==> config.mk <==
export PLATFORM = asap7
export DESIGN_NAME = alu_reg_mem_sequencer
export DESIGN_NICKNAME = d
export VERILOG_FILES = /design/src/rtl/alu_reg_mem_sequencer.sv
export SDC_FILE = /design/constraint.sdc
export NUM_CORES = 1
export LEC_CHECK = 0
export ABC_AREA = 1
export BUFFER_PORTS_ARGS = -buffer_cell BUFx2_ASAP7_75t_R
export CAP_MARGIN = 20
export CORE_MARGIN = 0.5
export CORE_UTILIZATION = 45
export CORNER = BC
export CTS_CLUSTER_SIZE = 25
export DETAILED_ROUTE_END_ITERATION = 8
export PLACE_DENSITY = 0.87
export SLEW_MARGIN = 30
export SYNTH_ARGS = -nofsm -noshare
export SYNTH_HDL_FRONTEND = slang
export SYNTH_SLANG_ARGS = --single-unit
==> constraint.sdc <==
# times in ps, capacitances in fF
create_clock -name clk -period 150 [get_ports clk]
set_input_delay 22.5 -clock clk [delete_from_list [all_inputs] [get_ports clk]]
set_output_delay 22.5 -clock clk [all_outputs]
set_load 5 [all_outputs]
==> src/rtl/alu_reg_mem_sequencer.sv <==
// Sequencer for the ALU / register file / data memory datapath.
// Optional feature macro: SEQ_MEM_WAIT_EN (memory store waits for mem_ack).
module alu_reg_mem_sequencer #(
    parameter int REG_AW = 4,
    parameter int MEM_AW = 8
) (
    input  logic              clk,
    input  logic              reset,
    input  logic              cmd_valid,
    output logic              cmd_ready,
    input  logic [3:0]        cmd_op,
    input  logic [REG_AW-1:0] cmd_ra,
    input  logic [REG_AW-1:0] cmd_rb,
    input  logic [REG_AW-1:0] cmd_rd,
    input  logic [MEM_AW-1:0] cmd_maddr,
    output logic [REG_AW-1:0] rf_ra_addr,
    output logic [REG_AW-1:0] rf_rb_addr,
    output logic              rf_we,
    output logic [REG_AW-1:0] rf_wa,
    output logic [2:0]        alu_op,
    output logic              alu_latch,
    output logic              mem_we,
    output logic [MEM_AW-1:0] mem_addr,
    input  logic              mem_ack,
    output logic              done,
    output logic [7:0]        op_count
);

    localparam logic [2:0] S_IDLE = 3'd0;
    localparam logic [2:0] S_READ = 3'd1;
    localparam logic [2:0] S_EXEC = 3'd2;
    localparam logic [2:0] S_WB   = 3'd3;
    localparam logic [2:0] S_MEM  = 3'd4;
    localparam logic [2:0] S_DONE = 3'd5;

    logic [2:0]        state;
    logic [2:0]        state_n;
    logic [3:0]        op_q;
    logic [REG_AW-1:0] ra_q;
    logic [REG_AW-1:0] rb_q;
    logic [REG_AW-1:0] rd_q;
    logic [MEM_AW-1:0] maddr_q;
    logic [7:0]        count_q;
    logic              accept;

    assign accept = (state == S_IDLE) && cmd_valid;

    always_comb begin
        state_n = state;
        unique case (state)
            S_IDLE: if (cmd_valid) state_n = S_READ;
            S_READ: state_n = S_EXEC;
            S_EXEC: state_n = S_WB;
            S_WB:   state_n = op_q[3] ? S_MEM : S_DONE;
`ifdef SEQ_MEM_WAIT_EN
            S_MEM:  if (mem_ack) state_n = S_DONE;
`else
            S_MEM:  state_n = S_DONE;
`endif
            S_DONE: state_n = S_IDLE;
            default: state_n = S_IDLE;
        endcase
    end

`ifndef SEQ_MEM_WAIT_EN
    logic unused_mem_ack;
    assign unused_mem_ack = mem_ack;
`endif

    always_ff @(posedge clk or negedge reset) begin
        if (!reset) begin
            state   <= S_IDLE;
            op_q    <= '0;
            ra_q    <= '0;
            rb_q    <= '0;
            rd_q    <= '0;
            maddr_q <= '0;
            count_q <= '0;
        end else begin
            state <= state_n;
            if (accept) begin
                op_q    <= cmd_op;
                ra_q    <= cmd_ra;
                rb_q    <= cmd_rb;
                rd_q    <= cmd_rd;
                maddr_q <= cmd_maddr;
            end
            if (state == S_DONE) count_q <= count_q + 8'd1;
        end
    end

    // Strobes decode the state register, so an async reset kills them at once.
    assign cmd_ready  = (state == S_IDLE);
    assign alu_latch  = (state == S_EXEC);
    assign rf_we      = (state == S_WB) && (rd_q != '0);
    assign mem_we     = (state == S_MEM);
    assign done       = (state == S_DONE);
    assign rf_ra_addr = ra_q;
    assign rf_rb_addr = rb_q;
    assign rf_wa      = rd_q;
    assign alu_op     = op_q[2:0];
    assign mem_addr   = maddr_q;
    assign op_count   = count_q;

endmodule

Word level (Yosys, flattened, before mapping)

Index checks and enable logic that the tools add are counted.

Flip-flop bits (word level): 35
Bits of input ports: 28
Output and inout port bits: 36
Logic and storage cells: 21

$add $sub $neg: 1
Equality and inequality tests: 6
Mux-type cells: 3
Reductions and logical operators: 4

Operators with widths:

| kind                | number |
|---|---|
| $pmux 3 s5          | 1 |
| $add 8x1->8 const B | 1 |
| $eq 3x2->1 const B  | 2 |
| $eq 3x3->1 const B  | 2 |
| $reduce_bool 4->1   | 1 |
| $eq 3x1->1 const B  | 1 |
| $logic_not 3->1     | 1 |
| $mux 3              | 1 |
| $logic_and 1x1->1   | 2 |
| $ne 2x2->1 const B  | 1 |
| $mux 1              | 1 |

Logic depth before layout (Yosys ltp)

Gate-level depths: netlist of run 1.

Word-level depth: 2
Mapped depth: 7
Depth with buffers taken out: 5

Worst setup path before layout of run 1

Ideal clock, no wire load.

Kind: register -> register
Start point: reg state[1]
End point: reg count_q[7], in the netlist op_count[7]
Library setup time: 15.1 ps
Arrival time: 156.3 ps
Data required time: 134.9 ps
Slack: -21.3 ps
Stages on the path, launching flop included: 6
Path through: DFFASRHQNx1 INVx1 NOR3x1 NAND2x1 NOR3x1 NOR2x1

Cells in the longest elaborated chain, start to end: 1

Ends and longest elaborated chain:

| what                   | RTL line | text |
|---|---|---|
| start, declared        | 36       | `logic [2:0] state;` |
| start signal, assigned | 80       | `state <= state_n;` |
| $eq 3x3->1             | -        |  |
| via done               | 25       | `output logic done,` |
| end signal, assigned   | 88       | `if (state == S_DONE) count_q <= count_q + 8'd1;` |
| end, declared          | 43       | `logic [7:0] count_q;` |

The timed path passes the listed nets, and every way through them passes these cells.
A chain may end at the register's enable or synchronous reset.

Worst setup path in the final report of run 1

Start point: reg state[1]
End point: reg ra_q[3], in the netlist rf_ra_addr[3]

Cells in the longest elaborated chain, start to end: 2

Ends and longest elaborated chain:

| what                 | RTL line | text |
|---|---|---|
| $logic_not 3->1      | 46       | `assign accept = (state == S_IDLE) && cmd_valid;` |
| $logic_and 1x1->1    | 46       |  |
| end signal, assigned | 83       | `ra_q <= cmd_ra;` |
| end, declared        | 39       | `logic [REG_AW-1:0] ra_q;` |

No other way between the ends.

==> results of run 1 <==
[metrics by stage]
stage | std cells | cell area, um^2 | power (mW) | setup slack (ps) | TNS (ps)
global route | 412 | 44.6 | 2.56 | -37.1 | -1014
global placement | 333 | 34.3 | 1.71 | -3.31 | -48.1
CTS | 386 | 40.3 | 2.21 | -32.8 | -861
detailed placement | 333 | 34.3 | 1.73 | -5.87 | -95.1
floorplan | 209 | 28.1 | 1.49 | -11.6 | -273
finish | 412 | 44.6 | 2.49 | -33.2 | -858
[how the worst max path moves through the flow]
stage,from,end,slack [ps],cells past startpoint
6_report,state[1],rf_ra_addr[3],-33,8
3_3_place_gp,state[1],rf_wa[3],-3,5
5_1_grt,state[0],rf_ra_addr[3],-37,8
2_1_floorplan,state[1],op_count[7],-12,5
3_5_place_dp,state[1],op_q[3],-6,5
4_1_cts,state[1],rf_we,-33,5
[timing repair]
item                       4_1_cts  5_1_grt
hold buffers                    24        0
hold endpoints to repair        24        0
setup buffers                   21       25
resized for setup               42       52
pin swaps                        5        6
setup endpoints to repair       36       41
cloned                           1        4
[worst reg2reg max path, stage delays in order (launching register included)]
cell         delay [ps]
DFFASRHQNx1          46
BUFx3                19
AND3x4               22
BUFx6f               13
NAND2x2              11
BUFx6f               19
BUFx12f              16
BUFx3                15
AOI21x1               9
[cell usage in the layout, fill, tap and decap left out, types with 3 or more instances in the layout]
cell type,Yosys,routed
AND3x1,4,3
NAND2x1,5,4
INVx3,0,3
NOR2x1,35,17
AND2x4,0,3
TIEHIx1,1,35
BUFx12f,3,4
BUFx3,0,44
NOR2x2,0,18
BUFx2,3,82
DFFASRHQNx1,35,35
AOI21x1,29,29
BUFx6f,3,25
INVx1,37,30
INVx2,0,3
NOR3x1,5,4
[area by class of cell]
type	count	area share [%]
Inverter	37	4.02
Timing Repair Buffer	151	32.0
Clock buffer	7	1.73
Tie cell	35	3.43
Sequential cell	35	29.8
Multi-Input combinational cell	91	25.4
Tap cell	56	3.66
[sequential cells by signal (all words and copies together), names as in the netlist]
signal and cells:
rf_rb_addr 4, state 3, op_q 4, op_count 8
rf_ra_addr 4, mem_addr 8, rf_wa 4
[logic make-up after synthesis]
| kind of cell | Yosys count | share of synthesized area [%] |
|---|---|---|
| AO/OA/AOI/OAI | 32 | 14.3 |
| flip-flops | 35 | 50.6 |
| other | 1 | 0.167 |
| XOR/XNOR | 2 | 1.22 |
| AND/OR/NAND/NOR | 57 | 21.2 |
| buffers and inverters | 48 | 12.6 |
[routing by layer]
layer  vias up  share of wire, %
M1         845                 -
M2        1147                32
M3         119                58
M4          36               6.0
M5           0               3.7
M6           0                 0
M7           -                 0
[power by group through the flow]
stage	Sequential (mW)	Combinational, mW	Clock (mW)
floorplan	0.698	0.787	0
global placement	0.703	1.00	0
detailed placement	0.707	1.02	0
CTS	0.685	1.30	0.234
global route	0.690	1.63	0.243
finish	0.681	1.58	0.233
==> out/summary.txt, run 1 <==
Detail Route M4 WL - 35 um
Final ANT Viol Nets - 0
root buffer cell - BUFx2
Async SR Flop Fraction - 100%
Sw Share - 41.1%
kind of critical path - reg2reg
post-DP HPWL - 338 um
wl on M2 - 190 um
internal power - 1.47 mW
Final Cycle Share - 122%
Slew @ Worst Pin - 116 ps
Sequential Power Share - 27.3%
slowest stage cell, crit path - DFFASRHQNx1
Num Clock Sinks - 35
drt total wl - 587 um
die area - 74.6 um^2
slew margin rel. - 63.6%
leakage - 27.1 nW
Setup WS post-layout - -33.2 ps
first-pass GRT wire length - 880 um
fill count - 258
DRC viols - 0
post-synth cell types - 20
Crit path required time - 174 ps
top_reg_cell synth - DFFASRHQNx1
GRT overflow - 0
Area growth syn-to-layout - 69.8%
syn_area_per_cell - 0.150 um^2
Clk pin slew, worst setup/hold paths - 22 ps
number of global-route vias before repair - 2066
GP Congestion - 0.528
GR M2 Demand/Resource - 17.2%
combinational fraction of design power - 63.4%
crit-path cells - BUFx3 -> AND3x4 -> BUFx6f -> NAND2x2 -> BUFx6f -> BUFx12f -> BUFx3 -> AOI21x1
RR Startpoint - state[1]
Yosys top cell by area - DFFASRHQNx1
Critical R2R Capture - rf_ra_addr[3]
Fin. Hold Viols - 0
M4 usage - 3.06%
Worst Hold Slack - 1.24 ps
via/cell ratio - 5.21
Critical Path Max Stage Delay - 46 ps
critical path arrival - 207 ps
count leader, synth - INVx1
Ports - 64
Register Area - 13.3 um^2
IO buf count - 62
Yosys reg bits - 35
share of cells above drive strength 1 - 54.8%
Die Wd - 8.64 um
Post-synth top cells - INVx1, DFFASRHQNx1, NOR2x1
CP top delay family - buffers and inverters
routed vias - 2147
DRT Pass-1 Iters - 3
number of max-cap violations - 0
maximum VDD drop - 9920 uV
fin crit period - 183 ps
M3 Track Usage GR - 20.7%
Die Y - 8.64 um
critical path endpoint category - flop
area taken by multi-input logic gates - 11.3 um^2
RSZ-0062 raised after global routing - true
sw power - 1.02 mW
nets@finish - 384
final setup violation count - 37
post-synth design cell area - 26.2 um^2
Clock power frac - 9.3%
violated checks - setup timing
Rows - 28
total core area - 57.2 um^2
sequential fraction of the synthesis area - 50.6%
Hold/Removal Path Class - in2async
crit path max fanout - 8
Worst-Skew Late Latency - 37 ps
clk buf depth - 2
Critical Path Source Type - flop
Final Skew - 2.50 ps
Mapped Cells - 175
initial DRC count - 25
Cell Pwr Density - 55900 nW/um^2
synth warn - 1
CP Buf/Inv Count - 5
total CTS buffers - 5
CTS tree - built
GRT busiest layer - M3
Area contributors post-synth - DFFASRHQNx1, AOI21x1, NOR2x1, INVx1, NOR3x1
n_diodes - 0
status - finished, violations left
GR Util All Layers - 9.17%
top-area cell type share of the netlist area - 50.6%
final core occ - 78.0%
# H-tree levels - 2
FMAX - 5460 MHz
Reg2Reg Setup Slack - -33 ps
Routed M3 length - 339 um
Starting Density - 45.9%
pin count of the biggest net entering global routing - 36
R2R cell count - 8
DR WL/cell - 1.42 um
Slew Limit Fails - 0
No activity file was read; power rests on OpenSTA's default activity.
==> run 2, diff against run 1 <==
--- a/config.mk
+++ b/config.mk
@@ -13,7 +13,8 @@
 export CORNER = BC
 export CTS_CLUSTER_SIZE = 25
 export DETAILED_ROUTE_END_ITERATION = 8
-export PLACE_DENSITY = 0.87
+export MAX_ROUTING_LAYER = M5
+export PLACE_DENSITY = 0.84
 export SLEW_MARGIN = 30
 export SYNTH_ARGS = -nofsm -noshare
 export SYNTH_HDL_FRONTEND = slang
==> constraint.sdc (replaced) <==
# times in ps, capacitances in fF
create_clock -name clk -period 200 [get_ports clk]
set_input_delay 30 -clock clk [delete_from_list [all_inputs] [get_ports clk]]
set_output_delay 30 -clock clk [all_outputs]
set_load 5 [all_outputs]
==> out/summary.txt, run 2 (synthesis results as in run 1) <==
CTS Hold Bufs - 0 (-100%)
critical path endpoint category - output pin
Hold Path Sink - mem_addr[6]
wl on M2 - 144 um (-24%)
Worst Hold Slack - 2.01 ps (+0.769 ps)
total CTS buffers - 5 (unchanged)
FMAX - 5170 MHz
Clk pin slew, worst setup/hold paths - 23 ps (about the same)
root buffer cell - BUFx2
total core area - 57.2 um^2 (unchanged)
Starting Density - 45.9% (unchanged)
drt total wl - 383 um (-35%)
number of global-route vias before repair - 1646 (-20%)
Routed M3 length - 184 um (-46%)
critical path arrival - 164 ps (-44 ps)
Critical Path Source Type - flop
Fin Setup TNS - 0 ps (+858 ps)
Setup WS post-layout - 6.45 ps (+39.7 ps)
GRT overflow - 0 (unchanged)
R2R cell count - 5 (-3)
RSZ-0062 raised after global routing - true
HP Start - cmd_maddr[6]
Hold/Removal Path Class - in2reg
routed vias - 1655 (-23%)
maximum VDD drop - 6340 uV (-36%)
Die Y - 8.64 um (unchanged)
Fin. Hold Viols - 0 (unchanged)
crit path max fanout - 3 (-5)
nets@finish - 303 (-21%)
crit path launch - state[0]
# H-tree levels - 2 (unchanged)
GR Util All Layers - 9.13% (-0.045 points)
die area - 74.6 um^2 (unchanged)
leakage - 15.2 nW (-44%)
Rows - 28 (unchanged)
Ports - 64 (unchanged)
non-filler cells, final - 331 (-20%)
final core occ - 59.2% (-19 points)
DR WL/cell - 1.16 um (-19%)
Final ANT Viol Nets - 0 (unchanged)
total power - 1.40 mW (-44%)
fill count - 331 (+28%)
initial DRC count - 22 (-12%)
post-CTS sizing - 0 (-100%)
via/cell ratio - 5.00 (-4.1%)
Area after DPL - 32.8 um^2 (-4.5%)
most frequent cells in the layout - BUFx2, INVx1, NOR2x1, DFFASRHQNx1, TIEHIx1
status - completed
post-DP HPWL - 309 um (-8.5%)
IO buf count - 62 (unchanged)
CTS tree - built
Critical R2R Capture - op_count[4]
clk buf depth - 2 (unchanged)
final setup violation count - 0 (-100%)
Detail Route M4 WL - 25 um (-29%)
Die Wd - 8.64 um (unchanged)
Slew @ Worst Pin - 111 ps (-5.06 ps)
share of cells above drive strength 1 - 30.9% (-24 points)
Worst-Skew Late Latency - 37 ps (about the same)
DRT Pass-1 Iters - 2 (-1)
commonest non-fill, non-tap cell in the layout - BUFx2
Final Cycle Share - 96.8%
n_diodes - 0 (unchanged)
slew margin rel. - 65.2% (+1.6 points)
Slew Limit Fails - 0 (unchanged)
Finished Cell Area - 33.9 um^2 (-24%)
RR Startpoint - state[2]
GP Congestion - 0.572 (+8.4%)
pre-CTS WS - 33.2 ps (+39.0 ps)
fin crit period - 194 ps
first-pass GRT wire length - 679 um (-23%)
Cell Pwr Density - 41400 nW/um^2 (-26%)
number of max-cap violations - 0 (unchanged)
kind of critical path - reg2out
pin count of the biggest net entering global routing - 36 (unchanged)
cell count of the worst hold path - 3
Num Clock Sinks - 35 (unchanged)
dpl cells - 321 (-3.6%)
DRC viols - 0 (unchanged)
Final Skew - 3.41 ps (+0.906 ps)
Reg2Reg Setup Slack - 28 ps (+61 ps)
Area growth syn-to-layout - 29.0%
Crit path required time - 170 ps (-4 ps)
run 2: cell count changes in the layout (fill, tap and decap cells not counted), sizes merged:
cell,previous run,this run
BUF,158,77
run 2: final cells by class:
class	instances	area [um^2]	share of cell area, %
flip-flops and latches	35	13.3	39.2
tie cells	35	1.53	4.52
repair buffers	70	5.39	15.9
clock buffers	7	0.773	2.28
multi-input cells	91	9.64	28.5
well taps	56	1.63	4.82
inverters	37	1.62	4.78
run 2: how the worst max path moves through the flow:
stage / end
finish: rf_we
global route: rf_we
floorplan: op_count[7]
CTS: rf_we
global placement: op_count[4]
detailed placement: op_count[4]
run 2: power by group:
part	internal, mW	leakage (nW)	total, mW	switching, mW
Sequential	0.423	4.17	0.518	0.0949
Clock	0.0897	0.598	0.171	0.0817
Combinational	0.268	10.4	0.712	0.444
Total	0.781	15.2	1.40	0.621
run 2: routing by layer:
metal | part of all wire, % | global-route usage [%] | vias up
M1 | - | - | 685
M2 | 38 | 14.8 | 849
M3 | 48 | 13.2 | 82
M4 | 6.5 | 2.29 | 39
M5 | 7.3 | 4.51 | 0
M6 | 0 | - | 0
M7 | 0 | - | -
run 2: timing repair:
item	4_1_cts	5_1_grt
pin swaps	0	0
setup endpoints to repair	1	2
gates cloned	0	0
setup buffers	2	1
run 2: critical path, cell delays in order (launching register included):
cell and delay, ps:
DFFASRHQNx1 45, BUFx3 18, NOR2x1 12, AND2x2 19, AND2x2 14, BUFx2 18
==> run 3, diff against run 2 <==
--- a/config.mk
+++ b/config.mk
@@ -14,7 +14,7 @@
 export CTS_CLUSTER_SIZE = 25
 export DETAILED_ROUTE_END_ITERATION = 8
 export MAX_ROUTING_LAYER = M5
-export PLACE_DENSITY = 0.84
+export PLACE_DENSITY = 0.87
 export SLEW_MARGIN = 30
 export SYNTH_ARGS = -nofsm -noshare
 export SYNTH_HDL_FRONTEND = slang
==> constraint.sdc (replaced) <==
# times in ps, capacitances in fF
create_clock -name clk -period 170 [get_ports clk]
set_input_delay 25.5 -clock clk [delete_from_list [all_inputs] [get_ports clk]]
set_output_delay 25.5 -clock clk [all_outputs]
set_load 5 [all_outputs]
==> out/summary.txt, run 3 (synthesis results as in run 1) <==
pre-CTS WS - 5.30 ps (-27.9 ps)
Sw Share - 43.7% (-0.58 points)
DR WL/cell - 1.33 um (+15%)
via/cell ratio - 5.14 (+2.9%)
first-pass GRT wire length - 798 um (+18%)
internal power - 1.06 mW (+36%)
sw power - 826 uW (+33%)
Num Clock Sinks - 35 (unchanged)
n_diodes - 0 (unchanged)
slew margin rel. - 62.3% (-2.9 points)
root buffer cell - BUFx2
share of cells above drive strength 1 - 49.7% (+19 points)
GR Util All Layers - 10.7% (+1.6 points)
Fin Setup TNS - -162 ps (-162 ps)
Sequential Power Share - 32.5% (-4.5 points)
Clock power frac - 10.4% (-1.8 points)
Final Skew - 2.85 ps (-0.554 ps)
Worst Hold Slack - 0.0427 ps (-1.96 ps)
Area after DPL - 33.1 um^2 (+1.0%)
Setup WS post-layout - -11.2 ps (-17.7 ps)
routed vias - 1965 (+19%)
CP top delay family - flip-flops
Fin. Hold Viols - 0 (unchanged)
IO buf count - 62 (unchanged)
Finished Cell Area - 40.1 um^2 (+18%)
non-filler cells, final - 382 (+15%)
GP Congestion - 0.580 (+1.4%)
violated checks - setup timing
GRT overflow - 0 (unchanged)
clk buf depth - 2 (unchanged)
status - finished, violations left
total power - 1.89 mW (+35%)
Starting Density - 45.9% (unchanged)
Slew @ Worst Pin - 121 ps (+9.28 ps)
Rows - 28 (unchanged)
die area - 74.6 um^2 (unchanged)
commonest non-fill, non-tap cell in the layout - BUFx2
Slew Limit Fails - 0 (unchanged)
dpl cells - 324 (+0.93%)
final setup violation count - 28 (+28)
CTS tree - built
Area growth syn-to-layout - 52.8%
Critical Path Max Stage Delay - 56 ps (+11 ps)
total CTS buffers - 5 (unchanged)
maximum VDD drop - 9480 uV (+50%)
combinational fraction of design power - 57.1% (+6.3 points)
pin count of the biggest net entering global routing - 36 (unchanged)
Final ANT Viol Nets - 0 (unchanged)
most frequent cells in the layout - BUFx2, INVx1, DFFASRHQNx1, TIEHIx1, AOI21x1
Die Y - 8.64 um (unchanged)
leakage - 21.0 nW (+38%)
nets@finish - 353 (+17%)
critical path arrival - 156 ps (-8 ps)
fill count - 274 (-17%)
kind of critical path - reg2out
Final Cycle Share - 107%
slowest stage cell, crit path - DFFASRHQNx1
Ports - 64 (unchanged)
Cell Pwr Density - 47100 nW/um^2 (+14%)
final core occ - 70.2% (+11 points)
Crit path required time - 145 ps (-26 ps)
crit-path cells - NOR2x1 -> AND2x2 -> AND2x4 -> BUFx6f
critical path endpoint category - output pin
crit path max fanout - 4 (+1)
area taken by multi-input logic gates - 11.2 um^2 (+16%)
initial DRC count - 46 (+110%)
# H-tree levels - 2 (unchanged)
Clk pin slew, worst setup/hold paths - 23 ps (about the same)
number of max-cap violations - 0 (unchanged)
RSZ-0062 raised after global routing - true
Die Wd - 8.64 um (unchanged)
fin crit period - 181 ps
FMAX - 5520 MHz
drt total wl - 508 um (+33%)
DRC viols - 0 (unchanged)
Worst-Skew Late Latency - 37 ps (about the same)
Critical Path Source Type - flop
total core area - 57.2 um^2 (unchanged)
Register Area - 13.3 um^2 (unchanged)
DRT Pass-1 Iters - 2 (unchanged)
number of global-route vias before repair - 1915 (+16%)
post-DP HPWL - 344 um (+11%)
Hold/Removal Path Class - in2async
CP Buf/Inv Count - 1 (-1)
run 3: cell count changes in the layout (fill, tap and decap cells not counted), moves of 2 or more:
| cell | change |
|---|---|
| BUFx2 | +21 |
| NOR2x1 | -22 |
| BUFx3 | +23 |
| NOR2x2 | +22 |
| BUFx6f | +6 |
| INVx1 | -2 |
run 3: layout make-up:
cell class / count / share of cell area (%)
tie cells: 35 / 3.82
clock buffers: 8 / 1.85
repair buffers: 120 / 25.0
flip-flops and latches: 35 / 33.1
inverters: 37 / 4.14
multi-input cells: 91 / 28.0
well taps: 56 / 4.07
run 3: what timing repair did:
action | CTS | global route
endpoints found under the setup margin | 5 | 29
setup buffers | 6 | 15
cloned | 0 | 5
endpoints found under the hold margin | 24 | 0
pin swaps | 2 | 5
hold buffers | 24 | 0
resized for setup | 22 | 34
run 3: power by group through the flow:
| stage | combinational (mW) | clock (mW) | sequential [mW] |
|---|---|---|---|
| final | 1.08 | 0.196 | 0.615 |
| after global routing | 1.12 | 0.205 | 0.625 |
| after CTS | 0.924 | 0.198 | 0.620 |
| after detailed placement | 0.831 | 0 | 0.630 |
| after global placement | 0.818 | 0 | 0.626 |
| after floorplan | 0.688 | 0 | 0.616 |
run 3: layer usage:
layer  wire, um  GRT usage (%)  share of wire [%]  vias to the layer above
M1            -              -                  -                      785
M2          179           15.9                 35                     1037
M3          270           17.9                 53                      107
M4           32           2.40                6.3                       36
M5           26           3.94                5.1                        0
M6            0              -                  0                        0
M7            0              -                  0                        -
run 3: path summary, 6_finish.rpt:
| check | startpoint | to | cells after the start | slack [ps] |
|---|---|---|---|---|
| max | state[1] | rf_we | 4 | -11 |
| min | reset | state[0] | 1 | 0.04 |
| max reg2reg | state[1] | rf_rb_addr[2] | 6 | -10 |
| min reg2reg | mem_addr[4] | mem_addr[4] | 1 | 39 |
| max in group asynchronous | reset | rf_wa[1] | 1 | 139 |
| min in group clk | cmd_valid | state[0] | 3 | 7 |
